### src/rtl/m1_pkg.sv
`default_nettype none
// ============================================================================
// Module   : m1_pkg
// Brief    : Shared widths, fetch-entry type and PC helper for the M1 front end.
// Revision : 1.0
// ============================================================================
package m1_pkg;

  localparam int PC_W    = 15;
  localparam int INSTR_W = 16;

  typedef struct packed {
    logic [PC_W-1:0]    pc;
    logic [INSTR_W-1:0] instr;
  } fetch_entry_t;

  // Word PC is 15-bit modular, so 7FFF rolls over to 0000.
  function automatic logic [PC_W-1:0] pc_inc(input logic [PC_W-1:0] pc);
    return pc + PC_W'(1);
  endfunction

endpackage
`default_nettype wire

### src/rtl/fetch_queue_m1.sv
`default_nettype none
// ============================================================================
// Module   : fetch_queue_m1
// Brief    : Synchronous FIFO of fetch entries with push/pop/flush and count.
// Revision : 1.0
// ============================================================================
module fetch_queue_m1
  import m1_pkg::*;
#(
  parameter int DEPTH = 4
) (
  input  logic                       clk,
  input  logic                       rst_n,
  input  logic                       i_flush,
  input  logic                       i_push,
  input  fetch_entry_t               i_entry,
  input  logic                       i_pop,
  output fetch_entry_t               o_head,
  output logic                       o_valid,
  output logic                       o_full,
  output logic [$clog2(DEPTH+1)-1:0] o_count
);

  localparam int               PTR_W    = (DEPTH > 1) ? $clog2(DEPTH) : 1;
  localparam int               CNT_W    = $clog2(DEPTH + 1);
  localparam logic [PTR_W-1:0] LAST_PTR = PTR_W'(DEPTH - 1);

  fetch_entry_t     r_mem [DEPTH];
  logic [PTR_W-1:0] r_rd_ptr;
  logic [PTR_W-1:0] r_wr_ptr;
  logic [CNT_W-1:0] r_count;
  logic             w_do_pop;
  logic             w_do_push;

  assign o_valid   = (r_count != '0);
  assign o_full    = (r_count == CNT_W'(DEPTH));
  assign o_count   = r_count;
  // A pop on an empty queue is ignored; a push into a full queue needs a same-cycle pop.
  assign w_do_pop  = i_pop && o_valid;
  assign w_do_push = i_push && (!o_full || w_do_pop);
  assign o_head    = o_valid ? r_mem[r_rd_ptr] : '0;

  always_ff @(posedge clk) begin
    if (w_do_push && !i_flush) begin
      r_mem[r_wr_ptr] <= i_entry;
    end
  end

  always_ff @(posedge clk or negedge rst_n) begin
    if (!rst_n) begin
      r_rd_ptr <= '0;
      r_wr_ptr <= '0;
      r_count  <= '0;
    end else if (i_flush) begin
      r_rd_ptr <= '0;
      r_wr_ptr <= '0;
      r_count  <= '0;
    end else begin
      if (w_do_push) begin
        r_wr_ptr <= (r_wr_ptr == LAST_PTR) ? '0 : r_wr_ptr + PTR_W'(1);
      end
      if (w_do_pop) begin
        r_rd_ptr <= (r_rd_ptr == LAST_PTR) ? '0 : r_rd_ptr + PTR_W'(1);
      end
      if (w_do_push && !w_do_pop) begin
        r_count <= r_count + CNT_W'(1);
      end else if (w_do_pop && !w_do_push) begin
        r_count <= r_count - CNT_W'(1);
      end
    end
  end

endmodule
`default_nettype wire

### src/rtl/fetch_unit_m1.sv
`default_nettype none
// ============================================================================
// Module   : fetch_unit_m1
// Brief    : M1 fetch stage - PC generation, in-order imem requests, fetch queue.
// Revision : 1.0
// ============================================================================
module fetch_unit_m1
  import m1_pkg::*;
#(
  parameter logic [PC_W-1:0] RESET_PC  = 15'h0000,
  parameter int              FQ_DEPTH  = 4,
  parameter int              MAX_OUTST = 2
) (
  input  logic               clk,
  input  logic               async_rst_n,
  input  logic               clk_en,
  input  logic               full_flush,
  input  logic               issue_inval,
  input  logic [PC_W-1:0]    pc_target,
  output logic               imem_req,
  output logic [PC_W-1:0]    imem_addr,
  input  logic               imem_gnt,
  input  logic               imem_rvalid,
  input  logic [INSTR_W-1:0] imem_rdata,
  output logic               fq_valid,
  output logic [INSTR_W-1:0] fq_instr,
  output logic [PC_W-1:0]    fq_pc,
  input  logic               fq_ready
);

  localparam int FQ_CNT_W = $clog2(FQ_DEPTH + 1);
  localparam int OUT_W    = $clog2(MAX_OUTST + 1);

  logic [PC_W-1:0]     r_pc;
  logic [OUT_W-1:0]    r_outst;
  logic [OUT_W-1:0]    r_drop;

  logic                w_redirect;
  logic                w_redir_en;
  logic                w_fire;
  logic                w_rv;
  logic [31:0]         w_credit;

  logic                w_fq_push;
  logic                w_fq_pop;
  logic                w_fq_full;
  logic                w_fq_valid;
  logic [FQ_CNT_W-1:0] w_fq_count;
  fetch_entry_t        w_fq_in;
  fetch_entry_t        w_fq_head;

  fetch_entry_t        w_tag_in;
  fetch_entry_t        w_tag_head;
  logic                w_tag_valid;
  logic                w_tag_full;
  logic [OUT_W-1:0]    w_tag_count;
  logic                w_tag_unused;

  assign w_redirect = full_flush | issue_inval;
  assign w_redir_en = clk_en && w_redirect;
  assign w_rv       = clk_en && imem_rvalid;

  // Credit check counts in-flight requests against queue space, so every
  // response is guaranteed a slot and memory never sees backpressure.
  assign w_credit   = 32'(w_fq_count) + 32'(r_outst);
  assign imem_req   = async_rst_n && clk_en && !w_redirect &&
                      (r_outst < OUT_W'(MAX_OUTST)) && (w_credit < 32'(FQ_DEPTH));
  assign imem_addr  = r_pc;
  assign w_fire     = imem_req && imem_gnt;

  // Responses still owed to a pre-redirect stream are consumed but not queued.
  assign w_fq_push  = w_rv && !w_redir_en && (r_drop == '0);
  assign w_fq_pop   = clk_en && fq_ready;
  assign w_fq_in    = '{pc: w_tag_head.pc, instr: imem_rdata};
  assign w_tag_in   = '{pc: r_pc, instr: '0};

  assign fq_valid   = w_fq_valid;
  assign fq_instr   = w_fq_head.instr;
  assign fq_pc      = w_fq_head.pc;

  assign w_tag_unused = ^{w_tag_head.instr, w_tag_valid, w_tag_full, w_tag_count};

  fetch_queue_m1 #(
    .DEPTH   (FQ_DEPTH)
  ) u_fq (
    .clk     (clk),
    .rst_n   (async_rst_n),
    .i_flush (w_redir_en),
    .i_push  (w_fq_push),
    .i_entry (w_fq_in),
    .i_pop   (w_fq_pop),
    .o_head  (w_fq_head),
    .o_valid (w_fq_valid),
    .o_full  (w_fq_full),
    .o_count (w_fq_count)
  );

  // Tag FIFO is never flushed: each response, kept or dropped, retires one tag.
  fetch_queue_m1 #(
    .DEPTH   (MAX_OUTST)
  ) u_tag (
    .clk     (clk),
    .rst_n   (async_rst_n),
    .i_flush (1'b0),
    .i_push  (w_fire),
    .i_entry (w_tag_in),
    .i_pop   (w_rv),
    .o_head  (w_tag_head),
    .o_valid (w_tag_valid),
    .o_full  (w_tag_full),
    .o_count (w_tag_count)
  );

  always_ff @(posedge clk or negedge async_rst_n) begin
    if (!async_rst_n) begin
      r_pc    <= RESET_PC;
      r_outst <= '0;
      r_drop  <= '0;
    end else if (clk_en) begin
      if (w_redirect) begin
        r_pc    <= pc_target;
        r_outst <= r_outst - OUT_W'(w_rv);
        r_drop  <= r_outst - OUT_W'(w_rv);
      end else begin
        if (w_fire) begin
          r_pc <= pc_inc(r_pc);
        end
        r_outst <= r_outst + OUT_W'(w_fire) - OUT_W'(w_rv);
        if (w_rv && (r_drop != '0)) begin
          r_drop <= r_drop - OUT_W'(1);
        end
      end
    end
  end

endmodule
`default_nettype wire

### config.mk
export PLATFORM = asap7
export DESIGN_NAME = fetch_unit_m1
export DESIGN_NICKNAME = d
export VERILOG_FILES = /design/src/rtl/m1_pkg.sv /design/src/rtl/fetch_queue_m1.sv /design/src/rtl/fetch_unit_m1.sv
export SDC_FILE = /design/constraint.sdc
export NUM_CORES = 1
export LEC_CHECK = 0
export ABC_AREA = 0
export BUFFER_PORTS_ARGS = -buffer_cell BUFx2_ASAP7_75t_R
export CELL_PAD_IN_SITES_DETAIL_PLACEMENT = 1
export CELL_PAD_IN_SITES_GLOBAL_PLACEMENT = 2
export CORE_ASPECT_RATIO = 0.7
export CORE_MARGIN = 2
export CORE_UTILIZATION = 28
export CORNER = BC
export CTS_CLUSTER_SIZE = 20
export DETAILED_ROUTE_END_ITERATION = 12
export GPL_TIMING_DRIVEN = 1
export HOLD_SLACK_MARGIN = 5.0
export PLACE_DENSITY = 0.65
export SETUP_SLACK_MARGIN = 20.0
export SYNTH_ARGS = -nofsm -noshare
export SYNTH_HDL_FRONTEND = slang
export SYNTH_SLANG_ARGS = --single-unit
### constraint.sdc
# times in ps, capacitances in fF
create_clock -name clk -period 400 [get_ports clk]
set_input_delay 20 -clock clk [delete_from_list [all_inputs] [get_ports clk]]
set_output_delay 20 -clock clk [all_outputs]
set_load 5 [all_outputs]
Yosys cells after proc, flatten, opt, wreduce, memory -nomap -nowiden

Memories as Yosys holds them, arrays and structs flattened.
Cells that the tools add are included.

$add $sub $neg: 14
Order comparisons: 2
Equality and inequality tests: 4
Multiplexer cells: 24
Bitwise logic cells: 1
Reductions and logical operators: 42

Operators with widths:

| operator                | count |
|---|---|
| $mux W31                | 2 |
| $mux W15                | 2 |
| $mux W2                 | 11 |
| $logic_and A1 B1 Y1     | 20 |
| $add A15 B1 Y15 const B | 1 |
| $reduce_bool A2 Y1      | 7 |
| $mux W3                 | 3 |
| $logic_not A1 Y1        | 8 |
| $add A2 B1 Y2 const B   | 3 |
| $eq A2 B2 Y1 const B    | 3 |
| $mux W1                 | 6 |
| $reduce_bool A3 Y1      | 2 |
| $add A3 B2 Y4           | 1 |
| $lt A4 B3 Y1 const B    | 1 |
| $reduce_and A2 Y1       | 2 |
| $sub A2 B1 Y2           | 2 |
| $sub A2 B1 Y2 const B   | 2 |
| $add A3 B1 Y3 const B   | 1 |
| $eq A3 B3 Y1 const B    | 1 |
| $sub A3 B1 Y3 const B   | 1 |
| $add A1 B1 Y1 const B   | 2 |
| $add A2 B1 Y2           | 1 |
| $logic_not A2 Y1        | 1 |
| $logic_or A1 B1 Y1      | 2 |
| other kinds (2)         | 2 |

Register bits after elaboration: 30
Memory bits (writable): 154
Input port bits: 39
Output and inout bits: 48
Word-level logic and storage cells: 98
Memories kept: 2

Memories:

| memory      | depth | width | rd ports | clocked after Yosys merged registers in | wr ports | line                 | RTL |
|---|---|---|---|---|---|---|---|
| u_fq.r_mem  | 4     | 31    | 1        | 0                                       | 1        | fetch_queue_m1.sv:28 | `fetch_entry_t r_mem [DEPTH];` |
| u_tag.r_mem | 2     | 15    | 1        | 0                                       | 1        | fetch_queue_m1.sv:28 |  |

Longest topological paths before layout

Gate-level depths: netlist (run 1).

Depth after elaboration: 11
Gate-level depth with buffers: 8
Depth with buffers taken out: 5

By module

A second synthesis (run 1) with hierarchy kept.

Cells, all modules: 1,313
Area, all modules: 160.497 um^2

By module, submodules not included:

| module                  | times used | cells an instance | area an instance (um^2) | sequential area each (um^2) |
|---|---|---|---|---|
| fetch_queue_m1 at u_fq  | 1          | 788               | 94.799                  | 38.812 |
| fetch_queue_m1 at u_tag | 1          | 374               | 46.131                  | 19.596 |
| fetch_unit_m1           | 1          | 151               | 19.566                  | 7.203 |

Worst setup path before layout (run 1)

No wires, ideal clock.

Kind: reg2reg
From: register r_pc[3] (netlist: imem_addr[3])
To: register r_pc[12] (netlist: imem_addr[12])
Setup time: 14.7 ps
Arrival: 194.0 ps
Required time: 385.3 ps
Path slack: 191.3 ps
Cell stages (with the launch flop): 7
Period minus slack after synthesis: 208.7 ps
Cells stage by stage: DFFASRHQNx1 -> BUFx6f -> OR5x2 -> OR5x1 -> OAI21x1 -> OA211x2 -> OA22x2

Cells in the longest elaborated chain, start to end: 3

Ends and longest elaborated chain:

| item                   | line                 | RTL |
|---|---|---|
| from (decl)            | fetch_unit_m1.sv:34  | `logic [PC_W-1:0] r_pc;` |
| from (signal assigned) | fetch_unit_m1.sv:121 | `r_pc <= pc_target;` |
| from (signal assigned) | fetch_unit_m1.sv:126 | `r_pc <= pc_inc(r_pc);` |
| $add A15 B1 Y15        | m1_pkg.sv:19         | `return pc + PC_W'(1);` |
| $mux W15               | fetch_unit_m1.sv:125 | `if (w_fire) begin` |
| $mux W15               | fetch_unit_m1.sv:120 | `if (w_redirect) begin` |

No other way between the ends. The select of a mux whose other input is x is not followed.
A chain may end at the register's enable or synchronous reset.

Final worst setup path (run 1)

From: register u_fq.r_rd_ptr[1]
To: output port fq_instr[13]

Cells in the longest elaborated chain, start to end: 2

Ends and longest elaborated chain:

| item                   | line                 | RTL |
|---|---|---|
| from (decl)            | fetch_queue_m1.sv:29 | `logic [PTR_W-1:0] r_rd_ptr;` |
| from (signal assigned) | fetch_queue_m1.sv:63 | `r_rd_ptr <= (r_rd_ptr == LAST_PTR) ? '0 : r_rd_ptr + PTR_W'(1);` |
| $mem_v2 Z4 W31         | n/a                  |  |
| $mux W31               | fetch_queue_m1.sv:41 | `assign o_head = o_valid ? r_mem[r_rd_ptr] : '0;` |
| to (decl)              | fetch_unit_m1.sv:26  | `output logic [INSTR_W-1:0] fq_instr,` |

No other way between the ends.

==> results of run 1 <==
[layout make-up]
| class | count | area [µm²] | share of cell area |
|---|---|---|---|
| multi-input cells | 648 | 63.3 | 0.412 |
| repair buffers | 209 | 15.7 | 0.102 |
| clock buffers | 22 | 6.28 | 0.0409 |
| tie cells | 30 | 1.31 | 0.00854 |
| flip-flops and latches | 184 | 56.3 | 0.366 |
| clock inverters | 10 | 1.17 | 0.00759 |
| well taps | 166 | 4.84 | 0.0315 |
| inverters | 107 | 4.68 | 0.0305 |
[Yosys cell counts (all sizes together)]
cell type / count
AND4: 7
NAND3: 1
NOR2: 98
DFFASRHQN: 30
AOI22: 3
OR2: 4
AO21: 116
OAI21: 11
AOI21: 19
AO32: 1
AND2: 28
AO221: 1
OR5: 2
TIEHI: 1
OR4: 5
BUF: 75
OA21: 90
INV: 107
OR3: 17
AOI211: 4
XNOR2: 6
OA22: 2
DFFHQN: 154
AND3: 13
NAND2: 135
AO22: 4
NOR3: 2
OA211: 79
[repair_timing]
action / CTS / global route
gates resized for setup: 0 / 0
setup buffers: 0 / 0
hold endpoints to repair: 118 / 0
hold buffers: 111 / 0
[worst max path at each step]
stage	from	end	slack, ps	cells past startpoint
3_5_place_dp	full_flush	u_fq.r_mem[3][25]	123	7
6_report	u_fq.r_rd_ptr[1]	fq_instr[13]	66	5
5_1_grt	u_fq.r_rd_ptr[1]	fq_instr[13]	45	5
3_3_place_gp	full_flush	u_fq.r_mem[3][27]	123	7
4_1_cts	u_fq.r_rd_ptr[1]	fq_pc[0]	64	5
2_1_floorplan	imem_addr[3]	imem_addr[12]	191	6
[state kept, by name, indices dropped and copies added, names as in the netlist]
| register | cells |
|---|---|
| imem_addr | 15 |
| u_fq.r_mem | 124 |
| u_tag.r_mem | 30 |
| u_tag.r_rd_ptr | 1 |
| u_tag.o_count | 2 |
| u_fq.r_rd_ptr | 2 |
| u_fq.r_wr_ptr | 2 |
| u_fq.o_count | 3 |
| r_outst | 2 |
| r_drop | 2 |
| u_tag.r_wr_ptr | 1 |
[power groups by stage]
stage	Sequential, mW	Combinational, mW	Clock (mW)
after floorplan	1.10	1.03	0
after global placement	1.15	1.20	0
final	1.13	1.22	0.781
after CTS	1.13	1.24	0.795
after global routing	1.14	1.29	0.815
after detailed placement	1.15	1.20	0
[cells in the final DEF, fill, tap and decap left out, drive strengths merged, types with 3 or more instances in the layout]
master	netlist	routed
AND2	28	28
AND3	13	13
AND4	7	7
AO21	116	116
AO22	4	4
AOI21	19	19
AOI211	4	4
AOI22	3	3
BUF	75	231
DFFASRHQN	30	30
DFFHQN	154	154
INV	107	116
NAND2	135	135
NOR2	98	98
OA21	90	90
OA211	79	79
OAI21	11	11
OR2	4	4
OR3	17	17
OR4	5	5
TIEHI	1	30
XNOR2	6	6
[per-stage QoR]
stage               area, µm²  total power, mW
floorplan                 134             2.13
global placement          138             2.35
detailed placement        138             2.35
CTS                       154             3.16
global route              154             3.24
finish                    154             3.12
[tightest hold or removal path: stages]
cell	delay (ps)
BUFx2	10
BUFx2	12
BUFx2	13
OAI21x1	7
BUFx2	13
AOI21x1	6
[cell families after synthesis]
kind of cell    share of synthesized area
other cells                      0.000330
flops                               0.425
xor+xnor                          0.00727
compound gates                      0.259
buf+inv                            0.0970
simple gates                        0.212
[layer usage]
metal / vias to the layer above / part of all wire / wire length (µm)
M2: 5017 / 0.48 / 1390
M1: 3696 / - / -
M6: 0 / 0 / 0
M3: 261 / 0.45 / 1300
M4: 85 / 0.046 / 134
M7: - / 0 / 0
M5: 0 / 0.032 / 94
==> summary.txt, run 1 <==
Clock tree from TritonCTS: built
Cell types with the largest area share after synthesis: DFFHQNx1 34%, NAND2x1 8.8%, DFFASRHQNx1 8.6%, AO21x1 7.7%, OA211x2 7.0%
Kind of end point of the critical path: primary output
Post-synthesis area per instance: 0.130 µm²
F_max: 2.99 GHz
Critical Path Max Stage Delay: 71 ps
M4 track demand over resource: 0.0145
Area of the core: 462 µm²
Synthesized flop and latch total: 184
Setup slack of the critical path after layout: 65.8 ps
Total count of max-transition violations in the final report: 0
Cell taking the most area after synthesis: DFFHQNx1
Total power per unit cell area: 20300 nW/µm²
Cell depth of the worst min-delay path: 6
Destination of the worst hold path: imem_addr[3]
Number of maximum-capacitance violations: 0
Logic gate share of total power: 0.390
Clock Power Share: 0.250
HPWL Detailed: 1960 µm
M2 Use GR: 0.133
Count of cells along the worst register-to-register path: 7
Finished Layout Cells: 1376
GRT Max-Usage Layer: M2
Transition time at the pin with the least slew margin: 198 ps
RSZ-0062 raised after global routing: no
M3 track utilization from global routing: 0.0974
Post-route clock skew: 5.84 ps
Clock net sink count: 184
Count of pins on the block boundary: 87
First-pass GRT wire length: 4530 µm
Number of hold-slack violations in the final timing report: 0
Final Setup Violations: 0
Global-route usage over all layers: 0.0533
Source of the worst hold timing path: pc_target[3]
Remaining antenna violation count after routing: 0
Dominant delay contributor by cell family on the critical path: buffers and inverters
Area enclosed by the die boundary: 666 µm²
Clock-pin slew reported for the worst setup and hold paths after clock tree synthesis: 14 ps
Total via count in the routed design: 9059
Clock buffer depth: 2
Clock Tree Root: BUFx8
Critical Path AT: 314 ps
Final total negative setup slack: 0 ps
Pin count of the biggest net entering global routing: 93
Fin nets: 1236
Synth-to-layout area growth: 16.0%
Die width: 30.0 µm
Standby leakage power: 96.7 nW
Final critical delay including setup and external delays: 334 ps
Weighted congestion at the end of routability-driven global placement: 0.535
Post-synthesis cell count: 1015
Pre-CTS worst setup slack: 123 ps
Count of TritonRoute iterations in the first routing pass: 4
Critical Path, Cell by Cell: BUFx3 -> INVx1 -> OA211x2 -> OA21x2 -> BUFx2
Synthesized area: 132 µm²
Startpoint-to-endpoint class of the critical path: reg -> out
Hold crit path type: in -> reg
Maximum net fanout on the critical path: 32
Detailed-route vias per instance: 6.58
Count of port buffers added during placement: 86
Category of the worst setup path launch point: flop
Placed cells: 1233
Share of the clock period used by the worst path: 0.835
Cell-internal power: 2.01 mW
WP buf/inv: 3
Via count of the first global-routing pass: 8554
Max-slew headroom: 0.381
Util after Layout: 0.333
Fill cells: 2639
Outcome: completed
Top cell type's share of synthesized area: 0.339
Sequential area share after synthesis: 0.425
Worst endpoint required time: 380 ps
Wire length after detailed routing: 2920 µm
Proportion of total power due to net switching: 0.356
Maximum level of the CTS H-tree: 4
Initial core utilization: 0.287
Number of remaining DRC errors: 0
Count of yosys warnings during synthesis: 1
Violation count after the first detailed-route iteration: 226
Die outline height: 22.2 µm
Count of cell types in the netlist: 38
Source-to-sink clock delay at the later pin of the worst-skew pair: 61 ps
Terminus of the critical flop-to-flop path: u_fq.r_mem[2][14]
Startpoint of the most critical register-to-register path: u_fq.o_count[0]
Critical-path top delay cell: INVx1
Sequential fraction of design power: 0.360
Hold WS: 7.76 ps
Switching pwr: 1.11 mW
Fraction of final layout cells sized beyond drive strength 1: 0.382
Global route total overflow: 0
Antenna Diode Count: 0
CTS Buf Count: 17
Number of cell rows: 66
Worst-case vdd ir drop: 4.37 mV
Routed WL per cell: 2.12 µm
Setup slack, reg-to-reg: 101 ps
Note: power is estimated with default switching activity, not from simulation.
==> inputs of run 2 (changes only) <==
--- a/config.mk
+++ b/config.mk
@@ -5,7 +5,7 @@
 export SDC_FILE = /design/constraint.sdc
 export NUM_CORES = 1
 export LEC_CHECK = 0
-export ABC_AREA = 0
+export ABC_AREA = 1
 export BUFFER_PORTS_ARGS = -buffer_cell BUFx2_ASAP7_75t_R
 export CELL_PAD_IN_SITES_DETAIL_PLACEMENT = 1
 export CELL_PAD_IN_SITES_GLOBAL_PLACEMENT = 2
==> constraint.sdc (replaced) <==
# times in ps, capacitances in fF
create_clock -name clk -period 310 [get_ports clk]
set_input_delay 15.5 -clock clk [delete_from_list [all_inputs] [get_ports clk]]
set_output_delay 15.5 -clock clk [all_outputs]
set_load 5 [all_outputs]
==> summary.txt, run 2 <==
Total power per unit cell area: 26300 nW/µm² (+29%)
Sequential area share after synthesis: 0.431 (+0.00564)
Fill cells: 2651 (+0.45%)
Maximum level of the CTS H-tree: 4 (unchanged)
Area enclosed by the die boundary: 658 µm² (-1.1%)
Category of the worst setup path launch point: flop
Leading cell types in the layout, fill and taps excluded: 220 x BUFx2, 173 x AO21x1, 167 x NOR2x1
Standby leakage power: 95.2 nW (-1.6%)
Finished Layout Cells: 1387 (+0.80%)
Hold crit path type: in -> async
Synth-to-layout area growth: 19.5%
Asr flop ratio synth: 0.163 (unchanged)
Largest Register: u_fq.r_mem
Critical Path AT: 257 ps (-57 ps)
Worst-case vdd ir drop: 7.36 mV (+68%)
Synth Flop Type: DFFHQNx1
Worst endpoint required time: 295 ps (-86 ps)
Count of port buffers added during placement: 86 (unchanged)
Number of maximum-capacitance violations: 0 (unchanged)
Cell types with the largest area share after synthesis: DFFHQNx1 34%, AO21x1 12%, NOR2x1 11%, AO21x2 9.1%, DFFASRHQNx1 8.7%
Global route total overflow: 0 (unchanged)
Synthesized flop and latch total: 184 (unchanged)
Wire length after detailed routing: 3120 µm (+6.9%)
Clock Tree Root: BUFx8
Share of the clock period used by the worst path: 0.880
Pin count of the biggest net entering global routing: 64 (-31%)
Fraction of final layout cells sized beyond drive strength 1: 0.383 (+0.00147)
Total via count in the routed design: 9315 (+2.8%)
Post-synthesis area per instance: 0.133 µm² (+1.9%)
Startpoint-to-endpoint class of the critical path: reg -> out
Weighted congestion at the end of routability-driven global placement: 0.530 (-0.97%)
Outcome: completed
Placed cells: 1224 (-0.73%)
Fin nets: 1249 (+1.1%)
Number of hold-slack violations in the final timing report: 0 (unchanged)
Source-to-sink clock delay at the later pin of the worst-skew pair: 61 ps (about the same)
Clock buffer depth: 2 (unchanged)
Transition time at the pin with the least slew margin: 134 ps (-64.5 ps)
Detailed-route vias per instance: 6.72 (+2.0%)
F_max: 3.66 GHz
Die outline height: 22.1 µm (-0.54%)
Via count of the first global-routing pass: 8915 (+4.2%)
Clock-pin slew reported for the worst setup and hold paths after clock tree synthesis: 12 ps (-2 ps)
Logic gate share of total power: 0.416 (+0.026)
First-pass GRT wire length: 4810 µm (+6.2%)
Violation count after the first detailed-route iteration: 143 (-37%)
CTS Buf Count: 17 (unchanged)
Total count of max-transition violations in the final report: 0 (unchanged)
Antenna Diode Count: 0 (unchanged)
HPWL Detailed: 2060 µm (+5.1%)
Number of cell rows: 66 (unchanged)
Kind of end point of the critical path: primary output
Switching pwr: 1.49 mW (+34%)
Count of cells along the worst register-to-register path: 8 (+1)
Post-route total power: 4.11 mW (+32%)
Count of yosys warnings during synthesis: 1 (unchanged)
Count of pins on the block boundary: 87 (unchanged)
Routed WL per cell: 2.25 µm (+6.0%)
Final total negative setup slack: 0 ps (unchanged)
Count of TritonRoute iterations in the first routing pass: 2 (-2)
Top-count cell post-synth: AO21x1
Max-slew headroom: 0.582 (+0.201)
Post-synthesis cell count: 983 (-3.2%)
Cell taking the most area after synthesis: DFFHQNx1
Synthesized area: 131 µm² (-1.3%)
Top cell type's share of synthesized area: 0.344 (+0.00450)
Remaining antenna violation count after routing: 0 (unchanged)
Initial core utilization: 0.285 (-0.00198)
Post-route clock skew: 5.03 ps (-0.812 ps)
Final Setup Violations: 0 (unchanged)
Cell-internal power: 2.62 mW (+30%)
Clock net sink count: 184 (unchanged)
Clock tree from TritonCTS: built
Top post-synthesis cells by count: 173 x AO21x1, 167 x NOR2x1, 154 x DFFHQNx1
Proportion of total power due to net switching: 0.362 (+0.00598)
Global-route usage over all layers: 0.0574 (+0.00413)
Final critical delay including setup and external delays: 273 ps
Maximum net fanout on the critical path: 26 (-19%)
Count of cell types in the netlist: 34 (-11%)
Number of flip-flops in the largest register: 124 (unchanged)
Area of the core: 459 µm² (-0.62%)
Commonest non-fill, non-tap cell in the layout: BUFx2
Number of remaining DRC errors: 0 (unchanged)
Sequential fraction of design power: 0.346 (-0.014)
Clock Power Share: 0.238 (-0.012)
Die width: 29.8 µm (-0.57%)
RSZ-0062 raised after global routing: no
==> run 2: changes by cell type after synthesis, sizes merged, moves of 7 or more <==
cell / delta
AO21: +173
NOR2: +71
OA21: -67
OA211: -63
NAND2: -59
INV: -49
AOI21: +26
OR3: -17
AND2: -16
BUF: -11
AND4: -7
OAI21: +7
==> run 2: metal layers <==
metal	vias to the layer above	track usage	wire length, µm
M7	-	0	0
M6	0	0	0
M5	0	0.0146	95
M4	89	0.0187	164
M3	256	0.107	1400
M2	5282	0.140	1460
M1	3688	-	-
==> run 2: worst max-delay path: stages (launching register included) <==
cell	delay [ps]
DFFASRHQNx1	45
INVx2	31
BUFx3	37
AO21x1	22
AO21x1	17
AOI21x1	9
BUFx2	22
==> run 2: final cells by class <==
cell class / count / area [µm²] / share of cell area
timing repair buffer: 243 / 18.7 / 0.120
sequential: 184 / 56.3 / 0.360
tap: 166 / 4.84 / 0.0310
clock inverter: 4 / 0.394 / 0.00252
inverter: 58 / 2.78 / 0.0178
multi-input combinational: 676 / 65.4 / 0.419
clock buffer: 26 / 6.53 / 0.0418
tie: 30 / 1.31 / 0.00840
==> run 2: what timing repair did <==
action                                  4_1_cts  5_1_grt
setup buffers                                 2        0
endpoints found under the hold margin       117        0
resized for setup                             0        1
endpoints found under the setup margin       20        3
cloned                                        0        0
hold buffers                                131        0
==> run 2: worst paths after layout <==
check	start	to	slack, ps
max in group asynchronous	async_rst_n	imem_addr[2]	231
worst min register to register	r_drop[1]	r_drop[1]	43
worst max register to register	r_drop[0]	u_fq.r_mem[1][15]	43
worst min-delay path	async_rst_n	imem_addr[13]	7
worst max-delay path	u_fq.r_rd_ptr[0]	fq_instr[12]	37
min in group clk	pc_target[14]	imem_addr[14]	8
==> run 2: through the flow <==
step	utilization	area (µm²)	hold WS [ps]	setup slack, ps
global placement	0.304	140	32.2	64.2
CTS	0.340	156	5.26	33.1
detailed placement	0.304	140	32.3	59.4
floorplan	-	132	-1.40	101
finish	0.340	156	7.38	37.1
global route	0.340	156	6.04	27.2
==> run 2: cell families after synthesis <==
kind of cell,count (synthesis),synth area share
buffers and inverters,122,0.0689
other,1,0.000335
and+or+nand+nor,276,0.194
DFF,184,0.431
xor gates and xnor gates,7,0.00859
AOI/OAI and AO/OA,393,0.297
==> run 2: power groups by stage <==
stage / logic [mW] / clock network [mW] / registers [mW]
after floorplan: 1.35 / 0 / 1.44
after global placement: 1.68 / 0 / 1.46
after detailed placement: 1.68 / 0 / 1.46
after CTS: 1.74 / 0.995 / 1.43
after global routing: 1.80 / 1.02 / 1.44
final: 1.71 / 0.979 / 1.42
==> inputs of run 3 (changes only) <==
--- a/config.mk
+++ b/config.mk
@@ -11,14 +11,15 @@
 export CELL_PAD_IN_SITES_GLOBAL_PLACEMENT = 2
 export CORE_ASPECT_RATIO = 0.7
 export CORE_MARGIN = 2
-export CORE_UTILIZATION = 28
+export CORE_UTILIZATION = 40
 export CORNER = BC
 export CTS_CLUSTER_SIZE = 20
 export DETAILED_ROUTE_END_ITERATION = 12
 export GPL_TIMING_DRIVEN = 1
 export HOLD_SLACK_MARGIN = 5.0
-export PLACE_DENSITY = 0.65
+export PLACE_DENSITY = 0.85
 export SETUP_SLACK_MARGIN = 20.0
+export SLEW_MARGIN = 25
 export SYNTH_ARGS = -nofsm -noshare
 export SYNTH_HDL_FRONTEND = slang
 export SYNTH_SLANG_ARGS = --single-unit
==> summary.txt, run 3 (same netlist as run 2, synthesis figures left out) <==
Outcome: completed
Global route total overflow: 0 (unchanged)
Switching pwr: 1.50 mW (+0.48%)
Remaining antenna violation count after routing: 0 (unchanged)
HPWL Detailed: 1870 µm (-9.1%)
Number of cell rows: 55 (-17%)
Clock Tree Root: BUFx8
Category of the worst setup path launch point: flop
Hold crit path type: in -> reg
Startpoint-to-endpoint class of the critical path: reg -> out
Clock tree from TritonCTS: built
First-pass GRT wire length: 4610 µm (-4.2%)
Weighted congestion at the end of routability-driven global placement: 0.522 (-1.5%)
Detailed-route vias per instance: 6.96 (+3.6%)
Pin count of the biggest net entering global routing: 64 (unchanged)
Worst-case vdd ir drop: 8.10 mV (+9.9%)
Post-route total power: 4.12 mW (+0.37%)
Number of remaining DRC errors: 0 (unchanged)
Area enclosed by the die boundary: 490 µm² (-26%)
Sequential fraction of design power: 0.346 (about the same)
Via count of the first global-routing pass: 9014 (+1.1%)
Clock-pin slew reported for the worst setup and hold paths after clock tree synthesis: 12 ps (about the same)
Fill cells: 2141 (-19%)
RSZ-0062 raised after global routing: no
WP buf/inv: 4 (+1)
Total count of max-transition violations in the final report: 0 (unchanged)
Total power per unit cell area: 26600 nW/µm² (+1.3%)
Max-slew headroom: 0.568 (-0.0146)
Violation count after the first detailed-route iteration: 179 (+25%)
Fraction of final layout cells sized beyond drive strength 1: 0.380 (-0.00316)
Standby leakage power: 94.7 nW (-0.43%)
Flip-flop and latch area: 56.3 µm² (unchanged)
Total via count in the routed design: 9243 (-0.77%)
Proportion of total power due to net switching: 0.363 (+0.000395)
Maximum level of the CTS H-tree: 4 (unchanged)
Critical Path Max Stage Delay: 54 ps (+10 ps)
Count of pins on the block boundary: 87 (unchanged)
Logic gate share of total power: 0.413 (-0.003)
Summed area of non-filler cells in the final layout: 155 µm² (-0.91%)
Largest Register: u_fq.r_mem
Transition time at the pin with the least slew margin: 138 ps (+4.67 ps)
Fin nets: 1244 (-0.40%)
Antenna Diode Count: 0 (unchanged)
Source-to-sink clock delay at the later pin of the worst-skew pair: 61 ps (about the same)
Die width: 25.6 µm (-14%)
F_max: 3.59 GHz (-2.1%)
Count of TritonRoute iterations in the first routing pass: 3 (+1)
Initial core utilization: 0.409 (+0.124)
Leading cell types in the layout, fill and taps excluded: 212 x BUFx2, 173 x AO21x1, 167 x NOR2x1
Routed WL per cell: 2.18 µm (-3.2%)
Number of flip-flops in the largest register: 124 (unchanged)
Total area of multi-input combinational cells: 65.4 µm² (unchanged)
Count of port buffers added during placement: 86 (unchanged)
Post-detailed-placement cell area: 137 µm² (-1.6%)
Util after Layout: 0.484 (+0.143)
Synth-to-layout area growth: 18.4%
Global-route usage over all layers: 0.0723 (+0.0149)
Final Setup Violations: 0 (unchanged)
Final critical delay including setup and external delays: 279 ps (+5.85 ps)
Clock buffer depth: 2 (unchanged)
Wire length after detailed routing: 2890 µm (-7.3%)
Die outline height: 19.1 µm (-13%)
Dominant delay contributor by cell family on the critical path: buffers and inverters
Critical-path top delay cell: DFFASRHQNx1
Maximum net fanout on the critical path: 31 (+19%)
Critical Path AT: 263 ps (+6 ps)
Area of the core: 320 µm² (-30%)
Clock Power Share: 0.242 (+0.004)
Number of maximum-capacitance violations: 0 (unchanged)
Worst endpoint required time: 295 ps (about the same)
Share of the clock period used by the worst path: 0.899 (+0.0189)
Commonest non-fill, non-tap cell in the layout: BUFx2
Cell-internal power: 2.63 mW (+0.31%)
Clock net sink count: 184 (unchanged)
Final total negative setup slack: 0 ps (unchanged)
Critical Path, Cell by Cell: NAND2x1 -> INVx1 -> NAND2x1 -> INVx1 -> BUFx8 -> AOI21x1 -> BUFx2
Kind of end point of the critical path: primary output
CTS Buf Count: 17 (unchanged)
Number of hold-slack violations in the final timing report: 0 (unchanged)
Post-route clock skew: 5.29 ps (+0.255 ps)
-- run 3: changes by cell type in the layout (fill, tap and decap cells not counted), moves of 3 or more --
cell / before / now
BUFx12: 0 / 3
BUFx2: 220 / 212
BUFx3: 16 / 19
BUFx4f: 4 / 1
BUFx6f: 10 / 7
INVx3: 3 / 6
-- run 3: through the flow --
step / setup WS, ps / hold WS [ps] / std cells
2_1_floorplan: 101 / -1.40 / 1012
3_3_place_gp: 60.1 / 30.9 / 1163
3_5_place_dp: 56.6 / 31.8 / 1163
4_1_cts: 20.4 / 5.99 / 1323
5_1_grt: 19.6 / 6.76 / 1328
6_report: 31.2 / 8.32 / 1328
-- run 3: path summary, 6_finish.rpt --
kind	start	to	slack [ps]	cells past startpoint
min	pc_target[14]	imem_addr[14]	8	6
min reg2reg	r_drop[1]	r_drop[1]	43	1
max in group asynchronous	async_rst_n	imem_addr[10]	227	7
max reg2reg	u_fq.o_count[0]	imem_addr[9]	36	10
min in group asynchronous	async_rst_n	imem_addr[4]	8	6
max	u_fq.o_count[0]	fq_pc[7]	31	7
-- run 3: power by group through the flow --
stage / Clock (mW) / Combinational, mW / Sequential (mW)
6_report: 0.997 / 1.70 / 1.43
5_1_grt: 1.03 / 1.79 / 1.44
4_1_cts: 1.01 / 1.70 / 1.43
3_5_place_dp: 0 / 1.65 / 1.45
3_3_place_gp: 0 / 1.64 / 1.45
2_1_floorplan: 0 / 1.35 / 1.44
-- run 3: timing repair --
action,4_1_cts,5_1_grt
setup buffers,0,5
setup endpoints to repair,0,20
resized for setup,0,4
hold endpoints to repair,117,0
hold buffers,128,0
-- run 3: layout make-up --
cell class | instances | share of cell area
Sequential cell | 184 | 0.364
Multi-Input combinational cell | 676 | 0.422
Tap cell | 110 | 0.0207
Clock buffer | 22 | 0.0400
Clock inverter | 10 | 0.00914
Timing Repair Buffer | 238 | 0.118
Inverter | 58 | 0.0178
Tie cell | 30 | 0.00848
-- run 3: worst reg2reg max path, stage by stage, from the launching register on --
cell,delay [ps]
DFFASRHQNx1,54
BUFx3,19
NOR2x1,15
AOI21x1,21
NAND3x2,18
NAND2x1,50
BUFx6f,32
OAI21x1,9
BUFx2,16
OAI22x1,8
BUFx2,16
-- run 3: metal layers --
metal  wire length, µm  vias up  part of all wire  track usage
M1                   -     3680                 -            -
M2                1230     5145              0.43        0.170
M3                1400      330              0.48        0.143
M4                 180       88             0.062       0.0217
M5                  86        0             0.030       0.0164
M6                   0        0                 0            0
M7                   0        -                 0            0
